**src/rtl/ps2_key_event_ctrl.sv**
```systemverilog
// rtl/ps2_key_event_ctrl.sv - PS/2 byte stream to key-event sequencer with FWFT event FIFO
// Tracks E0/F0 prefixes, drops stalled prefixes via watchdog, queues {code, ext, brk}.
module ps2_key_event_ctrl #(
  parameter int FIFO_DEPTH  = 4,
  parameter int TIMEOUT_CYC = 50000
) (
  input  logic                          clk,
  input  logic                          rst,
  input  logic [7:0]                    code,
  input  logic                          tick_done,
  output logic [7:0]                    ev_code,
  output logic                          ev_ext,
  output logic                          ev_brk,
  output logic                          ev_valid,
  input  logic                          ev_ready,
  output logic [$clog2(FIFO_DEPTH):0]   fifo_count,
  output logic                          overflow
);

  localparam int AW   = $clog2(FIFO_DEPTH);
  localparam int CW   = AW + 1;
  localparam int WD_W = ($clog2(TIMEOUT_CYC) + 1 > 17) ? $clog2(TIMEOUT_CYC) + 1 : 17;

  typedef enum logic [1:0] {IDLE, EXT, BRK, EXT_BRK} state_e;

  state_e            state_q, state_d;
  logic [WD_W-1:0]   wd_q, wd_d, wd_inc;
  logic              timeout;
  logic [AW-1:0]     wr_ptr_q, wr_ptr_d, rd_ptr_q, rd_ptr_d;
  logic [CW-1:0]     count_q, count_d;
  logic              overflow_q, overflow_d;
  logic [9:0]        mem_q [FIFO_DEPTH];
  logic [9:0]        mem_d [FIFO_DEPTH];

  logic              is_e0, is_f0, is_err;
  logic              push_req, push_ext, push_brk;
  logic              full, pop, push;
  logic [9:0]        head;

  assign is_e0  = (code == 8'hE0);
  assign is_f0  = (code == 8'hF0);
  assign is_err = (code == 8'h00) || (code == 8'hFF);

  // A byte arriving on the timeout cycle takes precedence over the timeout.
  assign wd_inc  = wd_q + 1'b1;
  assign timeout = (wd_inc == WD_W'(TIMEOUT_CYC - 1));

  always_comb begin
    state_d  = state_q;
    push_req = 1'b0;
    push_ext = 1'b0;
    push_brk = 1'b0;
    if (tick_done) begin
      unique case (state_q)
        IDLE: begin
          if (is_e0)       state_d = EXT;
          else if (is_f0)  state_d = BRK;
          else if (!is_err) push_req = 1'b1;
        end
        EXT: begin
          if (is_f0)       state_d = EXT_BRK;
          else if (is_e0)  state_d = EXT;
          else if (is_err) state_d = IDLE;
          else begin
            push_req = 1'b1;
            push_ext = 1'b1;
            state_d  = IDLE;
          end
        end
        BRK: begin
          if (is_f0)       state_d = BRK;
          else if (is_e0)  state_d = EXT_BRK;
          else if (is_err) state_d = IDLE;
          else begin
            push_req = 1'b1;
            push_brk = 1'b1;
            state_d  = IDLE;
          end
        end
        EXT_BRK: begin
          if (is_e0 || is_f0) state_d = EXT_BRK;
          else if (is_err)    state_d = IDLE;
          else begin
            push_req = 1'b1;
            push_ext = 1'b1;
            push_brk = 1'b1;
            state_d  = IDLE;
          end
        end
        default: state_d = IDLE;
      endcase
    end else if (state_q != IDLE && timeout) begin
      state_d = IDLE;
    end
  end

  always_comb begin
    wd_d = wd_inc;
    if (tick_done || state_q == IDLE || timeout) wd_d = '0;
  end

  assign full = (count_q == CW'(FIFO_DEPTH));
  assign pop  = ev_valid && ev_ready;
  assign push = push_req && (!full || pop);

  always_comb begin
    mem_d      = mem_q;
    wr_ptr_d   = wr_ptr_q;
    rd_ptr_d   = rd_ptr_q;
    overflow_d = overflow_q;
    if (push) begin
      mem_d[wr_ptr_q] = {code, push_ext, push_brk};
      wr_ptr_d        = wr_ptr_q + 1'b1;
    end
    if (pop) rd_ptr_d = rd_ptr_q + 1'b1;
    if (push_req && !push) overflow_d = 1'b1;
    count_d = count_q + CW'(push) - CW'(pop);
  end

  always_ff @(posedge clk) begin
    if (rst) begin
      state_q    <= IDLE;
      wd_q       <= '0;
      wr_ptr_q   <= '0;
      rd_ptr_q   <= '0;
      count_q    <= '0;
      overflow_q <= 1'b0;
    end else begin
      state_q    <= state_d;
      wd_q       <= wd_d;
      wr_ptr_q   <= wr_ptr_d;
      rd_ptr_q   <= rd_ptr_d;
      count_q    <= count_d;
      overflow_q <= overflow_d;
    end
  end

  // Storage needs no reset: outputs are forced to zero while empty.
  always_ff @(posedge clk) begin
    mem_q <= mem_d;
  end

  assign head       = mem_q[rd_ptr_q];
  assign ev_valid   = (count_q != '0);
  assign ev_code    = ev_valid ? head[9:2] : 8'h00;
  assign ev_ext     = ev_valid ? head[1] : 1'b0;
  assign ev_brk     = ev_valid ? head[0] : 1'b0;
  assign fifo_count = count_q;
  assign overflow   = overflow_q;

endmodule

```
**config.mk**
```make
export PLATFORM = asap7
export DESIGN_NAME = ps2_key_event_ctrl
export DESIGN_NICKNAME = d
export VERILOG_FILES = /design/src/rtl/ps2_key_event_ctrl.sv
export SDC_FILE = /design/constraint.sdc
export NUM_CORES = 1
export LEC_CHECK = 0
export BUFFER_PORTS_ARGS = -buffer_cell BUFx2_ASAP7_75t_R
export CAP_MARGIN = 5
export CORE_UTILIZATION = 30
export CORNER = TC
export CTS_CLUSTER_SIZE = 30
export DETAILED_ROUTE_END_ITERATION = 8
export HOLD_SLACK_MARGIN = 10.0
export MAX_ROUTING_LAYER = M5
export PLACE_DENSITY = 0.55
export SLEW_MARGIN = 20
export SYNTH_ARGS = -nofsm -noshare
export SYNTH_HDL_FRONTEND = slang
export SYNTH_SLANG_ARGS = --single-unit
```
**constraint.sdc**
```tcl
# times in ps, capacitances in fF
create_clock -name clk -period 770 [get_ports clk]
set_input_delay 115.5 -clock clk [delete_from_list [all_inputs] [get_ports clk]]
set_output_delay 115.5 -clock clk [all_outputs]
set_load 0.5 [all_outputs]
```
==> results of run 1 <==
cell families (layout without fill, tap and decap cells):
logic type / count (synthesis) / count (layout) / share of synthesized area
compound gates: 108 / 108 / 0.246
xor+xnor: 12 / 12 / 0.0404
fa+ha+maj: 1 / 1 / 0.00422
buf+inv: 57 / 80 / 0.0651
flops: 67 / 67 / 0.404
simple gates: 126 / 126 / 0.241
through the flow:
stage / worst slack (ps) / instances / area [sq um] / utilization
after global placement: 304 / 470 / 51.5 / 0.328
after global routing: 319 / 486 / 53.3 / 0.340
after CTS: 332 / 486 / 53.3 / 0.340
after floorplan: 344 / 371 / 48.4 / -
final: 341 / 486 / 53.3 / 0.340
after detailed placement: 302 / 470 / 51.5 / 0.328
flip-flops by register name (all words and copies together), names as in the netlist:
| signal | count |
|---|---|
| wd_q | 17 |
| wr_ptr_q | 2 |
| fifo_count | 3 |
| rd_ptr_q | 2 |
| overflow | 1 |
| mem_q | 40 |
| state_q | 2 |
routing by layer:
layer	part of all wire	wire, microns
M3	0.47	403
M4	0.064	55
M2	0.43	370
M6	0	0
M5	0.027	23
M7	0	0
synthesized netlist by cell type (all sizes together):
cell type  count
DFFHQN        67
NAND2         46
INV           37
OA21          33
AO21          28
OA211         28
NOR2          27
BUF           20
AND2          13
OR3           11
AND3          10
OAI21         10
XNOR2          7
OR4            6
XOR2           5
AOI211         4
OR2            4
NAND3          3
OR5            3
AO211          2
NOR3           2
AND4           1
AOI21          1
AOI22          1
FA             1
OA31           1
report_power, final:
part / total (mW) / internal [mW] / switching, mW / leakage [nW]
Sequential: 0.179 / 0.154 / 0.0243 / 15.1
Combinational: 0.129 / 0.0772 / 0.0516 / 26.5
Clock: 0.0761 / 0.0390 / 0.0370 / 2.23
layout by cell type (no fill, tap or decap), types with 2 or more instances in the layout:
cell type / n
AND2x2: 12
AND3x1: 10
AO211x2: 2
AO21x1: 28
AOI211x1: 4
BUFx10: 2
BUFx2: 27
BUFx4: 9
BUFx4f: 2
DFFHQNx1: 67
INVx1: 37
NAND2x1: 46
NAND3x1: 3
NOR2x1: 27
NOR3x1: 2
OA211x2: 28
OA21x2: 33
OAI21x1: 10
OR2x2: 4
OR3x1: 11
OR4x1: 5
OR5x1: 3
XNOR2x1: 2
XNOR2x2: 5
XOR2x2: 5
worst paths after layout:
| check | from | end | slack [ps] | cells after the start |
|---|---|---|---|---|
| worst max-delay path | rd_ptr_q[0] | ev_code[7] | 341 | 4 |
| worst min-delay path | mem_q[6] | mem_q[6] | 65 | 2 |
| worst max register to register | fifo_count[0] | fifo_count[2] | 374 | 9 |
| worst min register to register | mem_q[6] | mem_q[6] | 65 | 2 |
cell type report:
| cell class | count | area, sq um |
|---|---|---|
| fill | 746 | 104 |
| multi-input combinational | 247 | 25.7 |
| sequential | 67 | 19.5 |
| tap | 92 | 2.68 |
| timing repair buffer | 27 | 1.98 |
| clock buffer | 14 | 1.63 |
| inverter | 37 | 1.62 |
| clock inverter | 2 | 0.175 |
worst min-delay path: stages (launching register included):
cell	delay, ps
DFFHQNx1	50
INVx1	10
AO21x1	21
==> summary.md, run 1 <==
| Metric | Value |
|---|---|
| Worst Path Required | 655 ps |
| Synth top area share | 0.404 |
| Crit Path Max Fanout | 12 |
| Global-route wire length before repair | 1.39 mm |
| Status | finished, final reports clean |
| Max-slew violations | 0 |
| Cts hold-fix bufs | 0 |
| Post-synthesis sequential area ratio | 0.404 |
| Antenna cell count | 0 |
| Synth cell types | 30 |
| Die height | 14.7 microns |
| Starting Density | 0.308 |
| Initial DRC Count | 94 |
| TritonCTS clock tree | done |
| Max transition margin | 0.596 |
| Gate Count Post-Synth | 371 |
| Via density | 6.28 |
| Critical path arrival | 313 ps |
| Residual DRC | 0 |
| Maximum VDD drop | 1.30 mV |
| Vias | 3054 |
| Worst-Margin Slew | 129 ps |
| GPL Wtd Cong | 0.550 |
| Yosys warning total | 1 |
| Unrepaired setup endpoints after global routing | false |
| Static Leak | 43.8 nW |
| Clock slew seen by the registers of the worst setup and hold paths | 22 ps |
| Period utilization | 0.557 |
| Setup bufs post-CTS | 0 |
| Vias in the first global route | 2903 |
| Routing usage on M3 | 0.0982 |
| GRT overflow | 0 |
| Final Critical Period | 429 ps |
| Num rows | 46 |
| # resized after CTS | 0 |
| Final WL | 853 microns |
| Sinks on the clock net | 67 |
| Share of layout cells above drive strength 1 | 0.343 |
| 1st-pass router iterations | 3 |
| Largest net degree at the start of global routing | 42 |
| Slowest cell on crit path | DFFHQNx1 |
| Syn avg cell area | 0.130 sq um |
| Maximum clock path buffer count | 2 |
| Final setup viols | 0 |
| Pwr Density | 7190 nW/um^2 |
| Die width | 14.7 microns |
| P&R area growth vs syn | 10.2% |
| Synth area leaders | DFFHQNx1, NAND2x1, OA21x2 |
| Final Skew | 4.09 ps |
| GR peak layer | M2 |
| Routed length per instance | 1.76 microns |
| Hold slack | 65.1 ps |
| Worst setup EP type | output pin |
| M4 Usage GRT | 0.0197 |
| Fin Setup TNS | 0 ps |
| Root Driver | BUFx4 |
| Dominant cell type by area after synthesis | DFFHQNx1 |
| Max Cap Viol | 0 |
| WP buf/inv | 2 |
| Core area | 157 sq um |
| I/O Buffers | 26 |
| Die area | 216 sq um |
| Max incr delay on CP | 91 ps |
| Worst skew pair latency | 63 ps |
| Flops & latches, synth | 67 |
| Hold Violations, Final | 0 |
| CP cell instances | INVx1, OA211x2, OA21x2, BUFx2 |
| CTS Buf Count | 9 |
| FMAX | 2330 MHz |
| Syn nets | 384 |
| Critical Path Source Type | register |
| Antenna Nets Post-Route | 0 |
| Mapped cell area | 48.4 sq um |
| WS Path Type | reg -> out |
| DP Wirelength | 583 microns |
| Hold crit path type | reg -> reg |
| Total power | 384 uW |
| M2 Track Usage GR | 0.116 |
| Largest delay share family, worst path | flip-flops |
| # nets final | 402 |
| All-Layer GR Usage | 0.0674 |
| H-tree Lvls | 3 |
| Ports | 27 |
Power figures use the tool's default switching activity.
==> run 2: changes to the inputs <==
--- a/config.mk
+++ b/config.mk
@@ -5,6 +5,7 @@
 export SDC_FILE = /design/constraint.sdc
 export NUM_CORES = 1
 export LEC_CHECK = 0
+export ABC_AREA = 1
 export BUFFER_PORTS_ARGS = -buffer_cell BUFx2_ASAP7_75t_R
 export CAP_MARGIN = 5
 export CORE_UTILIZATION = 30
@@ -13,7 +14,7 @@
 export DETAILED_ROUTE_END_ITERATION = 8
 export HOLD_SLACK_MARGIN = 10.0
 export MAX_ROUTING_LAYER = M5
-export PLACE_DENSITY = 0.55
+export PLACE_DENSITY = 0.56
 export SLEW_MARGIN = 20
 export SYNTH_ARGS = -nofsm -noshare
 export SYNTH_HDL_FRONTEND = slang
==> constraint.sdc (replaced) <==
# times in ps, capacitances in fF
create_clock -name clk -period 355 [get_ports clk]
set_input_delay 53.25 -clock clk [delete_from_list [all_inputs] [get_ports clk]]
set_output_delay 53.25 -clock clk [all_outputs]
set_load 0.5 [all_outputs]
==> run 2 against run 1 <==
Effect of this change: die area increased by 4.8%; final area increased by 11%; combinational power increased by 95%; utilization increased by 1.3 points; wire length increased by 8.3%; critical path type unchanged.
==> summary.md, run 2 <==
| Metric | Value |
|---|---|
| M2 WL | 379 microns |
| WS Path Type | reg -> out |
| Final setup viols | 0 |
| GRT overflow | 0 |
| Residual DRC | 0 |
| Global-route wire length before repair | 1.51 mm |
| Share of layout cells above drive strength 1 | 0.236 |
| Commonest non-fill, non-tap cell in the layout | DFFHQNx1 |
| Worst Path Required | 302 ps |
| Fraction of the mapped netlist area in adder cells | 0.00399 |
| Unrepaired setup endpoints after global routing | false |
| Ys async rst share | 0 |
| Syn nets | 400 |
| Largest family of logic cells by synthesized area | compound AO/OA/AOI/OAI gates |
| Vias in the first global route | 3180 |
| Mapped cell area | 51.1 sq um |
| Ys flop type | DFFHQNx1 |
| I/O Buffers | 26 |
| Core area | 169 sq um |
| Static Leak | 49.3 nW |
| Crit Path Max Fanout | 20 |
| FMAX | 2990 MHz |
| Worst-Margin Slew | 143 ps |
| Starting Density | 0.303 |
| DP Area | 57.1 sq um |
| Die height | 15.1 microns |
| Number of flip-flops under the largest register name | 40 |
| H-tree Lvls | 3 |
| Flops & latches, synth | 67 |
| Period utilization | 0.943 |
| Hold Violations, Final | 0 |
| Compound-Gate Fraction of Synth Area | 0.261 |
| Largest register by flop count | mem_q |
| Max transition margin | 0.554 |
| Top post-synthesis cells by count | DFFHQNx1, AO21x1, OAI21x1, INVx1, NAND2x1 |
| Initial DRC Count | 58 |
| Max-slew violations | 0 |
| GPL Wtd Cong | 0.561 |
| All-Layer GR Usage | 0.0683 |
| Root Driver | BUFx4 |
| Commonest non-fill, non-tap cells in the layout | DFFHQNx1, AO21x1, OAI21x1 |
| Die area | 227 sq um |
| Synth cell types | 28 |
| Vias | 3304 |
| Total power | 833 uW |
| Post-synthesis sequential area ratio | 0.382 |
| Max Cap Viol | 0 |
| Clock slew seen by the registers of the worst setup and hold paths | 27 ps |
| Largest net degree at the start of global routing | 23 |
| Maximum clock path buffer count | 2 |
| Synth area leaders | DFFHQNx1, AO21x1, OAI21x1 |
| Num rows | 48 |
| Worst setup EP type | output pin |
| Gate Count Post-Synth | 387 |
| Routed length per instance | 1.71 microns |
| Pre-CTS WS | -2.23 ps |
| Final Skew | 4.05 ps |
| Pwr Density | 14000 nW/um^2 |
| Yosys warning total | 1 |
| Die width | 15.1 microns |
| DP Wirelength | 679 microns |
| Sinks on the clock net | 67 |
| # nets final | 452 |
| Worst skew pair latency | 64 ps |
| 1st-pass router iterations | 2 |
| Dominant cell type by area after synthesis | DFFHQNx1 |
| Via density | 6.12 |
| Final Critical Period | 335 ps |
| Synth top area share | 0.382 |
| P&R area growth vs syn | 16.3% |
| Critical Path Source Type | register |
| Status | finished, final reports clean |
| TritonCTS clock tree | done |
| WL M4 | 61 microns |
| Fin Setup TNS | 0 ps |
| Ports | 27 |
| Most common cell in the synthesized netlist | DFFHQNx1 |
| Syn avg cell area | 0.132 sq um |
| Antenna Nets Post-Route | 0 |
| Post-synthesis simple-gate area fraction | 0.249 |
| Critical path arrival | 281 ps |
| DR WL M3 | 462 microns |
| CTS Buf Count | 9 |
| Antenna cell count | 0 |
| Final worst slack | 20.3 ps |
| Post-route cell area | 59.5 sq um |
| Maximum VDD drop | 3.71 mV |
| Fraction of synthesized cell area in xor and xnor cells | 0.0314 |
| Hold crit path type | in -> reg |
| Final WL | 924 microns |
## run 2: stage by stage
stage | utilization | hold slack [ps] | cells
3_3_place_gp | 0.338 | 50.6 | 522
5_1_grt | 0.353 | 11.5 | 540
4_1_cts | 0.353 | 12.6 | 540
3_5_place_dp | 0.338 | 51.1 | 522
2_1_floorplan | - | 48.0 | 387
6_report | 0.353 | 14.5 | 540
## run 2: path summary, 6_finish.rpt
kind | cells past startpoint | slack, ps | from | end
hold / removal | 3 | 14 | code[3] | mem_q[5]
hold reg to reg | 1 | 50 | mem_q[0] | mem_q[0]
setup / recovery | 5 | 20 | rd_ptr_q[1] | ev_code[4]
setup reg to reg | 9 | 22 | wd_q[2] | wd_q[4]
## run 2: repair_timing
item	in CTS	in global routing
resized for setup	0	0
setup buffers	0	0
hold buffers	2	0
endpoints found under the hold margin	1	0
## run 2: logic make-up (layout without fill, tap and decap cells)
logic type,count (synthesis),count (layout)
AOI/OAI and AO/OA,131,131
and+or+nand+nor,114,114
DFF,67,67
buffers and inverters,64,121
xor gates and xnor gates,10,10
adders and majority gates,1,1
## run 2: per-layer routing
metal  up-vias  part of all wire  GRT usage
M1        1382                 -          -
M2        1787              0.41      0.115
M3         112              0.50      0.106
M4          23             0.066     0.0174
M5           0             0.023     0.0178
M6           0                 0          -
M7           -                 0          -
## run 2: worst max-delay path: stages, from the launching register on
cell and delay (ps):
DFFHQNx1 57, INVx1 57, AO21x1 41, AO21x1 24, AOI21x1 15, BUFx2 22
## run 2: power breakdown
group	internal, mW	switching, mW	leakage (nW)
clock network	0.109	0.0923	3.07
registers	0.336	0.0438	15.1
logic	0.125	0.127	31.1
## run 2: area by class of cell
cell class	instances	area (sq um)
Inverter	45	1.98
Sequential cell	67	19.5
Clock inverter	5	0.467
Tap cell	96	2.80
Multi-Input combinational cell	256	27.9
Fill cell	798	109
Clock buffer	11	1.79
Timing Repair Buffer	60	5.02
==> run 3: changes to the inputs <==
--- a/config.mk
+++ b/config.mk
@@ -12,7 +12,7 @@
 export CORNER = TC
 export CTS_CLUSTER_SIZE = 30
 export DETAILED_ROUTE_END_ITERATION = 8
-export HOLD_SLACK_MARGIN = 10.0
+export HOLD_SLACK_MARGIN = 15.0
 export MAX_ROUTING_LAYER = M5
 export PLACE_DENSITY = 0.56
 export SLEW_MARGIN = 20
==> run 3 against run 2 <==
Effect of this change: clock power barely moved; power up 0.11%; global-route usage did not move; sequential cell count did not move; count of clock-buffer cells in the layout stayed put; utilization grew 0.17 points; critical path depth did not move; clock skew is essentially flat; worst hold slack better by 13 ps; sequential power about the same; register-to-register slack about the same; largest cell class unchanged.
==> summary.md, run 3 (synthesized netlist as in run 2, its figures left out) <==
| Metric | Value |
|---|---|
| CP cell instances | INVx1, AO21x1, AO21x1, AOI21x1, BUFx2 |
| Critical Path Source Type | register |
| Via density | 6.09 |
| Largest register by flop count | mem_q |
| Slowest cell on crit path | INVx1 |
| TritonCTS clock tree | done |
| Final Critical Period | 334 ps |
| Max Cap Viol | 0 |
| Worst Path Required | 302 ps |
| Num rows | 48 |
| Core area | 169 sq um |
| Starting Density | 0.303 |
| 1st-pass router iterations | 2 |
| Static Leak | 49.6 nW |
| Root Driver | BUFx4 |
| Crit Path Max Fanout | 20 |
| Pwr Density | 14000 nW/um^2 |
| All-Layer GR Usage | 0.0683 |
| Commonest non-fill, non-tap cells in the layout | DFFHQNx1, AO21x1, OAI21x1 |
| DR WL M3 | 461 microns |
| Global-route wire length before repair | 1.51 mm |
| Number of flip-flops under the largest register name | 40 |
| Worst setup EP type | output pin |
| Unrepaired setup endpoints after global routing | false |
| Hold slack | 28.0 ps |
| Initial DRC Count | 54 |
| WL M4 | 58 microns |
| Hold Violations, Final | 0 |
| FMAX | 2990 MHz |
| # nets final | 456 |
| I/O Buffers | 26 |
| # resized after CTS | 0 |
| Post-route cell area | 59.7 sq um |
| Die height | 15.1 microns |
| Max transition margin | 0.556 |
| Vias | 3313 |
| Final WL | 923 microns |
| Sinks on the clock net | 67 |
| P&R area growth vs syn | 16.9% |
| DP Wirelength | 679 microns |
| Ports | 27 |
| DP Area | 57.1 sq um |
| Period utilization | 0.942 |
| Largest delay share family, worst path | compound AO/OA/AOI/OAI gates |
| Commonest non-fill, non-tap cell in the layout | DFFHQNx1 |
| WP buf/inv | 2 |
| Final setup viols | 0 |
| Maximum VDD drop | 3.71 mV |
| CTS Buf Count | 9 |
| Fin Setup TNS | 0 ps |
| Antenna Nets Post-Route | 0 |
| Vias in the first global route | 3199 |
| Routed length per instance | 1.70 microns |
| Maximum clock path buffer count | 2 |
| Worst-Margin Slew | 142 ps |
| Die width | 15.1 microns |
| GRT overflow | 0 |
| Max-slew violations | 0 |
| Clock slew seen by the registers of the worst setup and hold paths | 24 ps |
| Residual DRC | 0 |
| Share of layout cells above drive strength 1 | 0.243 |
| M2 WL | 380 microns |
| WS Path Type | reg -> out |
| Max incr delay on CP | 57 ps |
| CP dominant cell by count | AO21x1 |
| Critical path arrival | 281 ps |
| Largest net degree at the start of global routing | 23 |
| Worst skew pair latency | 64 ps |
| Final Skew | 4.04 ps |
| H-tree Lvls | 3 |
| Status | finished, final reports clean |
| Hold crit path type | in -> reg |
| Final Util | 0.354 |
| Total power | 834 uW |
| GPL Wtd Cong | 0.561 |
| Antenna cell count | 0 |
| Die area | 227 sq um |
==> run 3: cell count changes in the layout (fill, tap and decap cells not counted) <==
cell   change
BUFx2      +4
==> run 3: what timing repair did <==
action,4_1_cts,5_1_grt
hold buffers,5,1
hold endpoints to repair,7,1
setup buffers,0,0
==> run 3: path summary, 6_finish.rpt <==
path                                   from            end  slack (ps)  depth (start not counted)
worst min-delay path                    rst  fifo_count[0]          28                          4
worst min register to register     mem_q[0]       mem_q[0]          50                          1
worst max-delay path            rd_ptr_q[1]     ev_code[4]          21                          5
worst max register to register      wd_q[2]        wd_q[4]          22                          9
==> run 3: layer usage <==
layer,vias up,part of all wire,track usage
M7,-,0,-
M6,0,0,-
M5,0,0.024,0.0178
M4,23,0.063,0.0176
M3,108,0.50,0.106
M2,1792,0.41,0.114
M1,1390,-,-
==> run 3: through the flow <==
stage	cells	setup slack [ps]
3_3_place_gp	522	0.209
3_5_place_dp	522	-2.23
5_1_grt	544	4.31
2_1_floorplan	387	13.3
6_report	544	20.6
4_1_cts	543	17.6
==> run 3: final cells by class <==
class / count / area [sq um]
Tap cell: 96 / 2.80
Fill cell: 799 / 109
Sequential cell: 67 / 19.5
Clock buffer: 11 / 1.79
Inverter: 45 / 1.98
Multi-Input combinational cell: 256 / 27.9
Clock inverter: 5 / 0.467
Timing Repair Buffer: 64 / 5.31
==> run 3: power by group <==
part | total [mW] | switching, mW | internal [mW]
Combinational | 0.253 | 0.127 | 0.125
Sequential | 0.380 | 0.0437 | 0.336
Clock | 0.201 | 0.0923 | 0.109
==> run 3: worst reg2reg max path: cells and delay by family (launching register included) <==
family	cells	stage delay, ps
AO/OA/AOI/OAI	1	16
buffers and inverters	1	34
XOR/XNOR	1	47
flip-flops	1	69
AND/OR/NAND/NOR	6	154
